## src/rtl/wb_arb_pkg.sv

```systemverilog
// Shared types and helpers for the round-robin Wishbone bus arbiter.
// Latency: n/a (declarations only).
// Backpressure: n/a.
//
// Contents: the arbiter state enum, the fixed Wishbone address width, and a
// one-hot decode helper sized for the largest supported master count.
package wb_arb_pkg;

    localparam int ADR_WIDTH = 32;
    localparam int MAX_MST   = 8;

    typedef enum logic [1:0] {
        IDLE = 2'd0,
        BUSY = 2'd1,
        TOUT = 2'd2
    } arb_state_e;

    // Decode a master index into a MAX_MST-wide one-hot vector; callers
    // truncate to their own master count.
    function automatic logic [MAX_MST-1:0] onehot(input logic [2:0] idx);
        logic [MAX_MST-1:0] v;
        v      = '0;
        v[idx] = 1'b1;
        return v;
    endfunction

endpackage

```

## src/rtl/wb_rr_pick.sv

```systemverilog
// Round-robin priority encoder: picks the first requester after 'last'.
// Latency: purely combinational.
// Backpressure: none; the caller decides when the pick is committed.
//
// Ports: req (per-master request), last (index of previous winner),
//        win_oh / win_idx (winner as one-hot and index), win_vld (any request).
module wb_rr_pick
    import wb_arb_pkg::*;
#(
    parameter int NUM_MST = 2,
    parameter int IW      = $clog2(NUM_MST)
) (
    input  logic [NUM_MST-1:0] req,
    input  logic [IW-1:0]      last,
    output logic [NUM_MST-1:0] win_oh,
    output logic [IW-1:0]      win_idx,
    output logic               win_vld
);

    logic [NUM_MST-1:0] hi_mask;
    logic [NUM_MST-1:0] req_hi;
    logic [NUM_MST-1:0] cand;

    // Requests strictly above 'last' take precedence; if there are none the
    // search wraps and the lowest-numbered requester wins.
    always_comb begin
        hi_mask = '0;
        for (int b = 0; b < NUM_MST; b++) begin
            hi_mask[b] = (b > int'(last));
        end
        req_hi = req & hi_mask;
        cand   = (req_hi != '0) ? req_hi : req;

        // Descending scan so the lowest set bit is the final assignment.
        win_idx = '0;
        for (int b = NUM_MST - 1; b >= 0; b--) begin
            if (cand[b]) begin
                win_idx = IW'(b);
            end
        end

        win_vld = (req != '0);
        win_oh  = win_vld ? NUM_MST'(onehot(3'(win_idx))) : '0;
    end

endmodule

```

## src/rtl/wb_bus_arbiter.sv

```systemverilog
// Round-robin arbiter sharing one Wishbone slave among NUM_MST masters, with response watchdog.
// Latency: grant 1 cycle after m_cyc is sampled; ack/err/data paths are combinational in BUSY.
// Backpressure: the owner keeps the bus while m_cyc stays high; others wait, slave stalls via late ack.
//
// Ports: clk/rst_n; m_* per-master Wishbone request side (cyc, stb, we, adr, sel, dat_w in;
//        dat_r broadcast, ack/err routed to owner); gnt one-hot registered grant;
//        s_* single Wishbone slave side.
module wb_bus_arbiter
    import wb_arb_pkg::*;
#(
    parameter int NUM_MST   = 2,
    parameter int BUS_WIDTH = 32,
    parameter int TIMEOUT   = 255
) (
    input  logic                                  clk,
    input  logic                                  rst_n,
    input  logic [NUM_MST-1:0]                    m_cyc,
    input  logic [NUM_MST-1:0]                    m_stb,
    input  logic [NUM_MST-1:0]                    m_we,
    input  logic [NUM_MST-1:0][ADR_WIDTH-1:0]     m_adr,
    input  logic [NUM_MST-1:0][BUS_WIDTH/8-1:0]   m_sel,
    input  logic [NUM_MST-1:0][BUS_WIDTH-1:0]     m_dat_w,
    output logic [BUS_WIDTH-1:0]                  m_dat_r,
    output logic [NUM_MST-1:0]                    m_ack,
    output logic [NUM_MST-1:0]                    m_err,
    output logic [NUM_MST-1:0]                    gnt,
    output logic                                  s_cyc,
    output logic                                  s_stb,
    output logic                                  s_we,
    output logic [ADR_WIDTH-1:0]                  s_adr,
    output logic [BUS_WIDTH/8-1:0]                s_sel,
    output logic [BUS_WIDTH-1:0]                  s_dat_w,
    input  logic [BUS_WIDTH-1:0]                  s_dat_r,
    input  logic                                  s_ack,
    input  logic                                  s_err
);

    localparam int IW = $clog2(NUM_MST);
    // A zero-width counter is illegal, so a disabled watchdog keeps one dead bit.
    localparam int CW = (TIMEOUT > 0) ? $clog2(TIMEOUT + 1) : 1;
    localparam logic [CW-1:0] CNT_LIM = CW'(TIMEOUT);
    localparam logic          WDOG_EN = (TIMEOUT > 0);

    arb_state_e          state_q, state_d;
    logic [NUM_MST-1:0]  gnt_q,   gnt_d;
    logic [IW-1:0]       last_q,  last_d;
    logic [CW-1:0]       cnt_q,   cnt_d;

    logic [NUM_MST-1:0]  pick_oh;
    logic [IW-1:0]       pick_idx;
    logic                pick_vld;
    logic                busy;
    logic                tout;
    logic                unanswered;

    wb_rr_pick #(
        .NUM_MST (NUM_MST),
        .IW      (IW)
    ) u_pick (
        .req     (m_cyc),
        .last    (last_q),
        .win_oh  (pick_oh),
        .win_idx (pick_idx),
        .win_vld (pick_vld)
    );

    assign busy    = (state_q == BUSY);
    assign tout    = (state_q == TOUT);
    assign gnt     = gnt_q;
    assign m_dat_r = s_dat_r;

    // While BUSY, last_q is the owner's index, so it doubles as the mux select.
    always_comb begin
        s_cyc   = 1'b0;
        s_stb   = 1'b0;
        s_we    = 1'b0;
        s_adr   = '0;
        s_sel   = '0;
        s_dat_w = '0;
        if (busy) begin
            s_cyc   = m_cyc[last_q];
            s_stb   = m_stb[last_q];
            s_we    = m_we[last_q];
            s_adr   = m_adr[last_q];
            s_sel   = m_sel[last_q];
            s_dat_w = m_dat_w[last_q];
        end
    end

    // Responses reach only the owner; the TOUT cycle fabricates an err.
    always_comb begin
        m_ack = '0;
        m_err = '0;
        if (busy) begin
            m_ack = gnt_q & {NUM_MST{s_ack}};
            m_err = gnt_q & {NUM_MST{s_err}};
        end else if (tout) begin
            m_err = gnt_q;
        end
    end

    assign unanswered = busy & s_stb & ~s_ack & ~s_err;

    always_comb begin
        state_d = state_q;
        gnt_d   = gnt_q;
        last_d  = last_q;
        cnt_d   = '0;
        case (state_q)
            IDLE: begin
                if (pick_vld) begin
                    gnt_d   = pick_oh;
                    last_d  = pick_idx;
                    state_d = BUSY;
                end
            end
            BUSY: begin
                if (!m_cyc[last_q]) begin
                    gnt_d   = '0;
                    state_d = IDLE;
                end else if (WDOG_EN && unanswered) begin
                    // The counter stops at the limit; the state change clears it.
                    if (cnt_q == CNT_LIM) begin
                        state_d = TOUT;
                    end else begin
                        cnt_d = cnt_q + 1'b1;
                    end
                end
            end
            TOUT: begin
                if (m_cyc[last_q]) begin
                    state_d = BUSY;
                end else begin
                    gnt_d   = '0;
                    state_d = IDLE;
                end
            end
            default: begin
                gnt_d   = '0;
                state_d = IDLE;
            end
        endcase
    end

    always_ff @(posedge clk or negedge rst_n) begin
        if (!rst_n) begin
            state_q <= IDLE;
            gnt_q   <= '0;
            last_q  <= IW'(NUM_MST - 1);
            cnt_q   <= '0;
        end else begin
            state_q <= state_d;
            gnt_q   <= gnt_d;
            last_q  <= last_d;
            cnt_q   <= cnt_d;
        end
    end

endmodule

```

## config.mk

```make
export PLATFORM = ihp-sg13g2
export DESIGN_NAME = wb_bus_arbiter
export DESIGN_NICKNAME = d
export VERILOG_FILES = /design/src/rtl/wb_arb_pkg.sv /design/src/rtl/wb_rr_pick.sv /design/src/rtl/wb_bus_arbiter.sv
export SDC_FILE = /design/constraint.sdc
export NUM_CORES = 1
export LEC_CHECK = 0
export BUFFER_PORTS_ARGS = -buffer_cell sg13g2_buf_2
export CAP_MARGIN = 20
export CORE_MARGIN = 20
export CORE_UTILIZATION = 35
export DETAILED_ROUTE_END_ITERATION = 10
export PLACE_DENSITY = 0.93
export SETUP_SLACK_MARGIN = 0.5
export SYNTH_ARGS = -nofsm -noshare
export SYNTH_HDL_FRONTEND = slang
export SYNTH_HIERARCHICAL = 1
export SYNTH_SLANG_ARGS = --single-unit
```

## constraint.sdc

```tcl
create_clock -name clk -period 1.6 [get_ports clk]
set_input_delay 0.16 -clock clk [delete_from_list [all_inputs] [get_ports clk]]
set_output_delay 0.16 -clock clk [all_outputs]
set_load 0.02 [all_outputs]
```

==> results of run 1 <==
[layout by cell type, fill, tap and decap left out, types with 3 or more instances in the layout]
cell type and count:
buf_2 198, dfrbpq_1 10, nand2_1 116, buf_1 13
buf_4 9, nor2_1 11, inv_1 7, buf_8 52
and2_1 4, nand2_2 25, nor3_1 3, a21oi_2 59
xnor2_1 5, buf_16 9, or2_1 3, xor2_1 3
a21oi_1 12, dfrbpq_2 3
[repair_timing]
item                                    in CTS  in global routing
endpoints found under the setup margin      74                 75
resized for setup                          107                110
setup buffers                               11                  8
pin swaps                                    0                 27
[metrics by stage]
stage,cells,cell area (um2)
after floorplan,340,3330
after global routing,565,6980
final,565,6980
after CTS,557,5970
after detailed placement,542,5180
after global placement,542,5180
[path summary, 6_finish.rpt]
| check | from | end | slack (ns) |
|---|---|---|---|
| min in group clk | s_err | state_q[1]$_DFFE_PN0P_ | 0.29 |
| hold / removal | rst_n | state_q[1]$_DFFE_PN0P_ | 0.22 |
| setup reg to reg | last_q$_DFFE_PN1P_ | cnt_q[5]$_DFF_PN0_ | 0.54 |
| max in group asynchronous | rst_n | cnt_q[4]$_DFF_PN0_ | 1.09 |
| setup / recovery | last_q$_DFFE_PN1P_ | s_adr[23] | 0.45 |
| hold reg to reg | cnt_q[0]$_DFF_PN0_ | cnt_q[0]$_DFF_PN0_ | 0.32 |
[where the power goes]
group          total (uW)  internal, uW  switching (uW)
clock network         139          71.0            67.4
logic                4220          2190            2040
registers             544           504            40.0
[registers in the layout, indices dropped and copies added, names as in the netlist]
name     flops
state_q      2
last_q       1
cnt_q        8
gnt          2
[layout make-up]
class	count	area, um2	share of cell area (%)
repair buffers	278	3610	51.8
multi-input cells	262	2630	37.6
flip-flops and latches	13	642	9.20
inverters	8	50.8	0.728
clock buffers	3	43.5	0.624
clock inverters	1	5.44	0.0780
[worst reg2reg max path: cells and delay by family (launching register included)]
kind | cells | stage delay [ns]
AND/OR/NAND/NOR | 3 | 0.39
flip-flops | 1 | 0.22
buffers and inverters | 2 | 0.16
multiplexers | 1 | 0.16
[synthesized netlist by cell type]
library cell,count,area [um2]
nand2_1,140,1020
a21oi_1,71,644
buf_1,53,385
dfrbpq_1,13,637
nor2_1,11,79.8
inv_1,8,43.5
and2_1,5,45.4
xnor2_1,5,72.6
nand2b_1,3,27.2
nor3_1,3,27.2
or2_1,3,27.2
xor2_1,3,43.5
a21o_1,2,25.4
a22oi_1,2,21.7
and3_1,2,25.4
buf_2,2,18.1
mux2_1,2,36.3
nand3_1,2,18.1
nand4_1,2,21.8
buf_4,1,14.5
buf_8,1,23.6
mux2_2,1,20.0
nand2_2,1,10.9
nor2b_1,1,9.07
nor2b_2,1,12.7
nor3_2,1,16.3
o21ai_1,1,9.07
[layer usage]
layer / up-vias / global-route usage, % / wire length, um
Metal1: 1521 / - / -
Metal2: 1632 / 27.2 / 9100
Metal3: 247 / 16.3 / 7420
Metal4: 2 / 0.417 / 1600
Metal5: - / 0 / 7
[cells by family after synthesis]
family          share of synthesized area (%)
mux                                      1.69
compound gates                           21.0
xor+xnor                                 3.49
simple gates                             40.1
flops                                    19.1
buf+inv                                  14.5
==> metrics.cfg, run 1 <==
[floorplan]
ios = 287
design.core.area_mm2 = 0.00916
nWellTaps = 0
initial_core_utilization_pct = 36.4
dieWidth_um = 138
fp.dieH_um = 138
row_count = 25
dieArea_mm2 = 0.0189

[clocking]
cts-htree-levels = 1
cts_num_sinks = 13
worst_skew_pair_latency_ns = 0.18
clock_tree.buffer_depth = 2
cts_root_buffer = buf_4
cts_made_buffers = 3
postCtsHoldBufs = 0
clock_tree_from_tritoncts = built
path_clk_slew_ns = 0.05

[setup_path]
path_cells = inv_4 > buf_8 > buf_4 > nand2_1 > a21oi_1 > buf_2
endpoint_kind = primary output
timing.critical_path.depth = 6
cp.required_ns = 1.44
reg2regPathDepth = 6
cp-start-kind = flop
cp_data_arrival_time_ns = 0.99
critPathBufInv = 4
critical_path_peak_fanout = 8
slowest_stage_cell_on_the_critical_path = dfrbpq_2
critical_path_class = reg -> out
crit_path_max_incr_delay_ns = 0.22
category_of_cells_accounting_for_the_largest_share_of_critical_path_delay = buffers and inverters

[place]
dpl.hpwl_mm = 12.7
placement.setup.worst_slack_ns = 0.398
gp_routability_congestion = 0.649
portBuffers = 222

[power_and_ir_drop]
power.static_leakage_uw = 0.231
ir_worst_vdd_mv = 9.62
total_power_uw = 4910
power-per-cell-area_mw_per_mm2 = 703

[timing]
number_of_setup_violations_in_the_final_report = 0
fin_worst_skew_ns = 0.00386
relSlewSlack_pct = 88.7
fin_worst_hold_slack_ns = 0.217
layout_min_cycle_time_ns = 1.15
fanout_violations = 0
fin_tns_setup_ns = 0
max_slew.worst_pin.slew_ns = 0.284
worst_path_setup_slack_after_routing_ns = 0.454
timing.final.crit_share_pct = 71.6
slew_viol_final = 0
clock.fmax_ghz = 0.873
rsz0062_at_grt = yes
final_hold_viol_count = 0

[layout]
fillers = 367
ratio_of_cells_with_drive_above_1_in_the_final_layout_pct = 64.1
area_growth_pct = 110
final_net_count = 744
n_antenna_cell = 0
final_util_pct = 76.2

[global_routing]
largest_net_degree_at_the_start_of_global_routing = 9
global_route_wire_length_before_repair_mm = 22.2
grt_pass1_vias = 2799
grt_usage_pct = 10.6
overflow = 0
initial_antenna_violation_count = 0

[min_path]
holdCritPathClass = in -> async

[route]
dr_total_vias = 3402
drt-pass1-iter-count = 4
finalWirelength_mm = 18.1
drtIter0Drc = 203
post-route-drc-count = 0
routed_wire_length_per_instance_um = 32.1
post_drt_via_cell_ratio = 6.02
detail-route-antenna-nets = 0

[synth]
synth_sequential_area_ratio_pct = 19.1
yosysUniqueCellTypes = 27
ys_ff_latch = 13
synth_area_per_cell_um2 = 9.80
syn-cell-area_mm2 = 0.00333
syn_inst = 340
synth.yosys.warnings = 4
syn-num-nets = 518

[outcome]
outcome = finished, final reports clean

[run]
cap_violations = 0

No activity file was read; power rests on OpenSTA's default activity.
==> run 2: changes to the inputs <==
CORE_UTILIZATION = 31   (was 35)
PLACE_DENSITY = 0.88   (was 0.93)
clock period = 0.95 ns   (was 1.6 ns; I/O delays follow)
==> metrics.cfg, run 2 (synthesis gave the netlist of run 1 again) <==
[floorplan]
fp.dieH_um = 144  ; +4.4%
nWellTaps = 0  ; unchanged
dieWidth_um = 144  ; +4.4%
row_count = 26  ; +4.0%
design.core.area_mm2 = 0.0101  ; +11%
dieArea_mm2 = 0.0206  ; +9.1%
ios = 287  ; unchanged
initial_core_utilization_pct = 32.8  ; -3.5 points

[setup_path]
startpoint_of_the_worst_register_to_register_path = last_q$_DFFE_PN1P_
worstReg2RegEnd = cnt_q[6]$_DFF_PN0_
crit_path_max_incr_delay_ns = 0.24  ; +0.02 ns
regToRegSetupSlack_ns = -0.07  ; -0.61 ns
endpoint_kind = primary output
cp-start-kind = flop
cp_data_arrival_time_ns = 0.97  ; -0.02 ns
path_cells = inv_4 > buf_16 > buf_16 > buf_16 > nand2_2 > a21oi_2 > buf_8
critical_path_class = reg -> out
reg2regPathDepth = 6  ; unchanged
critical_path.most_common_cell = buf_16
cp.required_ns = 0.85  ; -0.59 ns
slowest_stage_cell_on_the_critical_path = dfrbpq_2
critical_path_peak_fanout = 8  ; unchanged

[place]
placement.setup.worst_slack_ns = -0.0655  ; -0.463 ns
portBuffers = 222  ; unchanged
gp_routability_congestion = 0.634  ; -2.2%
dpl.hpwl_mm = 13.3  ; +4.6%

[timing]
final_hold_viol_count = 0  ; unchanged
number_of_setup_violations_in_the_final_report = 86  ; +86
fin_tns_setup_ns = -5.22  ; -5.22 ns
max_slew.worst_pin.slew_ns = 0.176  ; -0.108 ns
relSlewSlack_pct = 93.0  ; +4.3 points
worst_path_setup_slack_after_routing_ns = -0.116  ; -0.570 ns
timing.final.crit_share_pct = 112
layout_min_cycle_time_ns = 1.07
fanout_violations = 0  ; unchanged
clock.fmax_ghz = 0.938
rsz0062_at_grt = yes
fin_worst_skew_ns = 0.00943  ; +0.00557 ns
slew_viol_final = 0  ; unchanged

[layout]
registers.top_by_ff_count = cnt_q
area_growth_pct = 131
most_common_cell_after_layout_fill_and_taps_aside = buf_2
final_net_count = 746  ; +0.27%
ratio_of_cells_with_drive_above_1_in_the_final_layout_pct = 76.9  ; +13 points
n_antenna_cell = 0  ; unchanged
largest_register_ff_count = 8  ; unchanged
commonest_cells_after_routing_fill_and_taps_aside = 172 x buf_2, 81 x buf_8, 74 x nand2_1, 68 x a21oi_2, 67 x nand2_2
final_util_pct = 75.8  ; -0.42 points

[clocking]
clock_tree.buffer_depth = 2  ; unchanged
cts_made_buffers = 3  ; unchanged
worst_skew_pair_latency_ns = 0.18  ; about the same
path_clk_slew_ns = 0.06  ; about the same
cts-htree-levels = 1  ; unchanged
cts_num_sinks = 13  ; unchanged
clock_tree_from_tritoncts = built
postCtsHoldBufs = 0  ; unchanged
cts_root_buffer = buf_4

[outcome]
outcome = finished, violations left
failed_checks = setup timing

[route]
dr_total_vias = 3233  ; -5.0%
post_drt_via_cell_ratio = 5.70  ; -5.3%
detail-route-antenna-nets = 0  ; unchanged
finalWirelength_mm = 18.1  ; -0.23%
drtIter0Drc = 233  ; +15%
post-route-drc-count = 0  ; unchanged
drt-pass1-iter-count = 4  ; unchanged
routed_wire_length_per_instance_um = 31.9  ; -0.58%

[global_routing]
initial_antenna_violation_count = 0  ; unchanged
largest_net_degree_at_the_start_of_global_routing = 9  ; unchanged
grt_usage_pct = 11.0  ; +0.37 points
global_route_wire_length_before_repair_mm = 24.4  ; +9.7%
overflow = 0  ; unchanged
grt_pass1_vias = 3048  ; +8.9%

[run]
cap_violations = 0  ; unchanged

[power_and_ir_drop]
ir_worst_vdd_mv = 39.7  ; +310%
power.static_leakage_uw = 0.267  ; +15%
power-per-cell-area_mw_per_mm2 = 1200  ; +70%

[min_path]
holdCritPathClass = in -> async

[run 2: cell types whose count changed in the layout (fill, tap and decap cells not counted), moves of 9 or more]
cell     delta
buf_2      -26
nor2_2      +9
nand2_2    +42
nor2_1      -9
buf_8      +29
nand2_1    -42
a21oi_1     -9
a21oi_2     +9
[run 2: timing repair]
action / in CTS / in global routing
setup buffers: 11 / 4
gates resized for setup: 191 / 47
pin swaps: 56 / 17
endpoints found under the setup margin: 90 / 90
[run 2: worst max-delay path: cells and delay by family (launching register included)]
| family | cells | cell delay [ns] |
|---|---|---|
| simple gates | 1 | 0.04 |
| compound gates | 1 | 0.11 |
| buf+inv | 5 | 0.39 |
| flops | 1 | 0.24 |
[run 2: final cells by class]
| cell class | count | area (um2) |
|---|---|---|
| clock inverter | 1 | 5.44 |
| timing repair buffer | 280 | 4070 |
| multi-input combinational | 262 | 2870 |
| sequential | 13 | 650 |
| inverter | 8 | 50.8 |
| fill | 408 | 2460 |
| clock buffer | 3 | 43.5 |
[run 2: metrics by stage]
stage	hold slack [ns]	area [um2]	cells	power [uW]
6_report	0.149	7680	567	9190
5_1_grt	0.142	7680	567	9570
4_1_cts	0.147	7280	563	8390
3_5_place_dp	0.190	5630	548	5460
3_3_place_gp	0.190	5620	547	5330
2_1_floorplan	0.192	3730	340	3740
[run 2: routing by layer]
layer / vias to the layer above / wire length [um] / GRT usage, %
Metal1: 1525 / - / -
Metal2: 1529 / 9310 / 29.0
Metal3: 177 / 7380 / 15.6
Metal4: 2 / 1400 / 1.10
Metal5: - / 8 / 0
[run 2: power breakdown]
part | switching [uW] | internal, uW
clock network | 129 | 120
logic | 3620 | 4400
registers | 68.0 | 852
total | 3820 | 5370
[run 2: how the worst max path moves through the flow]
stage / from / endpoint / slack, ns / depth (start not counted)
finish: last_q$_DFFE_PN1P_ / s_dat_w[24] / -0.12 / 7
global route: state_q[1]$_DFFE_PN0P_ / s_dat_w[21] / -0.16 / 6
CTS: last_q$_DFFE_PN1P_ / s_adr[20] / -0.08 / 6
detailed placement: last_q$_DFFE_PN1P_ / s_dat_w[24] / -0.07 / 7
global placement: state_q[1]$_DFFE_PN0P_ / s_dat_w[0] / 0.03 / 5
floorplan: cnt_q[3]$_DFF_PN0_ / state_q[1]$_DFFE_PN0P_ / 0.13 / 4
==> run 3: changes to the inputs <==
RECOVER_POWER = 100   (was unset)
==> metrics.cfg, run 3 (synthesis gave the netlist of run 1 again) <==
[global_routing]
largest_net_degree_at_the_start_of_global_routing = 9  ; unchanged
global_route_wire_length_before_repair_mm = 24.4  ; unchanged
grt_pass1_vias = 3048  ; unchanged
overflow = 0  ; unchanged
grt_usage_pct = 11.0  ; unchanged
initial_antenna_violation_count = 0  ; unchanged

[run]
cap_violations = 0  ; unchanged

[place]
portBuffers = 222  ; unchanged
placement.setup.worst_slack_ns = -0.0655  ; unchanged
dpl.hpwl_mm = 13.3  ; unchanged
gp_routability_congestion = 0.634  ; unchanged
dpl-instance-area_mm2 = 0.00563  ; unchanged
dp.cells = 548  ; unchanged

[layout]
commonest_cells_after_routing_fill_and_taps_aside = 169 x buf_2, 81 x buf_8, 74 x nand2_1, 68 x a21oi_2, 67 x nand2_2
registers.top_by_ff_count = cnt_q
fillers = 410  ; +0.49%
area_growth_pct = 130
finalNonFillerCells = 567  ; unchanged
final_net_count = 746  ; unchanged
finalInstanceArea_mm2 = 0.00767  ; -0.17%
most_common_cell_after_layout_fill_and_taps_aside = buf_2
final_util_pct = 75.6  ; -0.13 points
largest_register_ff_count = 8  ; unchanged
ratio_of_cells_with_drive_above_1_in_the_final_layout_pct = 76.2  ; -0.71 points
n_antenna_cell = 0  ; unchanged

[setup_path]
crit_path_max_incr_delay_ns = 0.24  ; about the same
cp.required_ns = 0.85  ; about the same
critical_path_peak_fanout = 8  ; unchanged
slowest_stage_cell_on_the_critical_path = dfrbpq_2
critical_path.most_common_cell = buf_16
path_cells = inv_4 > buf_16 > buf_16 > buf_16 > nand2_2 > a21oi_2 > buf_8
critical_path_class = reg -> out
cp-start-kind = flop
endpoint_kind = primary output
cp_data_arrival_time_ns = 0.97  ; about the same

[timing]
final_hold_viol_count = 0  ; unchanged
number_of_setup_violations_in_the_final_report = 86  ; unchanged
clock.fmax_ghz = 0.937  ; -0.18%
fin_tns_setup_ns = -5.26  ; -0.0425 ns
fanout_violations = 0  ; unchanged
rsz0062_at_grt = yes
fin_worst_skew_ns = 0.00751  ; -0.00192 ns
timing.final.crit_share_pct = 112  ; +0.20 points
relSlewSlack_pct = 87.1  ; -5.9 points
slew_viol_final = 0  ; unchanged
max_slew.worst_pin.slew_ns = 0.324  ; +0.148 ns
layout_min_cycle_time_ns = 1.07  ; +0.00188 ns
worst_path_setup_slack_after_routing_ns = -0.118  ; -0.00188 ns

[route]
drtIter0Drc = 254  ; +9.0%
metal2_layer_wirelength_in_the_final_routing_mm = 9.36  ; +0.55%
detail-route-antenna-nets = 0  ; unchanged
routed_wire_length_per_instance_um = 31.9  ; about the same
dr_total_vias = 3255  ; +0.68%
post-route-drc-count = 0  ; unchanged
detailroute.wirelength.metal3_mm = 7.37  ; -0.15%
metal4RoutedLength_mm = 1.37  ; -2.5%
finalWirelength_mm = 18.1  ; about the same
drt-pass1-iter-count = 4  ; unchanged
post_drt_via_cell_ratio = 5.74  ; +0.68%

[clocking]
clock_tree.buffer_depth = 2  ; unchanged
cts_made_buffers = 3  ; unchanged
cts-htree-levels = 1  ; unchanged
cts_root_buffer = buf_4
clock_tree_from_tritoncts = built
worst_skew_pair_latency_ns = 0.18  ; about the same
cts_num_sinks = 13  ; unchanged
postCtsHoldBufs = 0  ; unchanged
path_clk_slew_ns = 0.06  ; about the same

[outcome]
failed_checks = setup timing
outcome = finished, violations left

[power_and_ir_drop]
total_switching_power_uw = 3820  ; about the same
internal_power_uw = 5360  ; -0.12%
power.static_leakage_uw = 0.267  ; about the same
ir_worst_vdd_mv = 39.6  ; -0.14%
power-per-cell-area_mw_per_mm2 = 1200  ; about the same
power.combinational.fraction_pct = 87.2  ; about the same
power.share.switching_pct = 41.6  ; about the same
p_seq_share_pct = 10.0  ; about the same
power.share.clock_pct = 2.8  ; about the same

[floorplan]
ios = 287  ; unchanged
dieWidth_um = 144  ; unchanged
dieArea_mm2 = 0.0206  ; unchanged
nWellTaps = 0  ; unchanged
fp.dieH_um = 144  ; unchanged
design.core.area_mm2 = 0.0101  ; unchanged
initial_core_utilization_pct = 32.8  ; unchanged
row_count = 26  ; unchanged

[min_path]
holdCritPathClass = in -> reg

[run 3: power groups by stage]
| stage | registers, uW | logic, uW | clock network (uW) |
|---|---|---|---|
| floorplan | 914 | 2820 | 0 |
| global route | 926 | 8360 | 272 |
| global placement | 904 | 4430 | 0 |
| detailed placement | 911 | 4550 | 0 |
| finish | 920 | 8010 | 253 |
| CTS | 911 | 7230 | 253 |
[run 3: worst max-delay path: cells and delay by family (launching register included)]
family                 cells  cell delay (ns)
and+or+nand+nor            1             0.04
buffers and inverters      5             0.39
DFF                        1             0.24
AOI/OAI and AO/OA          1             0.11
[run 3: stage by stage]
step	hold slack [ns]	power [uW]
after floorplan	0.192	3740
after global placement	0.190	5330
after detailed placement	0.190	5460
after CTS	0.147	8390
after global routing	0.190	9560
final	0.189	9190
[run 3: final timing paths]
path | end | slack (ns) | from | depth (start not counted)
min in group asynchronous | last_q$_DFFE_PN1P_ | 0.22 | rst_n | 1
max reg2reg | cnt_q[6]$_DFF_PN0_ | -0.07 | last_q$_DFFE_PN1P_ | 6
min | last_q$_DFFE_PN1P_ | 0.19 | m_cyc[1] | 4
max | s_dat_w[24] | -0.12 | last_q$_DFFE_PN1P_ | 7
min reg2reg | gnt[1]$_DFFE_PN0P_ | 0.36 | gnt[1]$_DFFE_PN0P_ | 2
max in group asynchronous | cnt_q[7]$_DFF_PN0_ | 0.43 | rst_n | 2
[run 3: cell type report]
| cell class | instances | area [um2] | share of cell area, % |
|---|---|---|---|
| clock buffers | 3 | 43.5 | 0.568 |
| clock inverters | 1 | 5.44 | 0.0710 |
| inverters | 8 | 50.8 | 0.662 |
| multi-input cells | 262 | 2860 | 37.3 |
| flip-flops and latches | 13 | 650 | 8.47 |
| repair buffers | 280 | 4060 | 53.0 |
[run 3: repair_timing]
action                                  in CTS  in global routing
endpoints found under the setup margin      90                 90
setup buffers                               11                  4
gates cloned                                 0                  0
pin swaps                                   56                 17
hold endpoints to repair                     0                  0
resized for setup                          191                 47
[run 3: layer usage]
metal / track usage [%] / share of wire (%) / vias up
Metal1: - / - / 1522
Metal2: 29.0 / 52 / 1543
Metal3: 15.6 / 41 / 188
Metal4: 1.10 / 7.5 / 2
Metal5: 0 / 0.044 / -
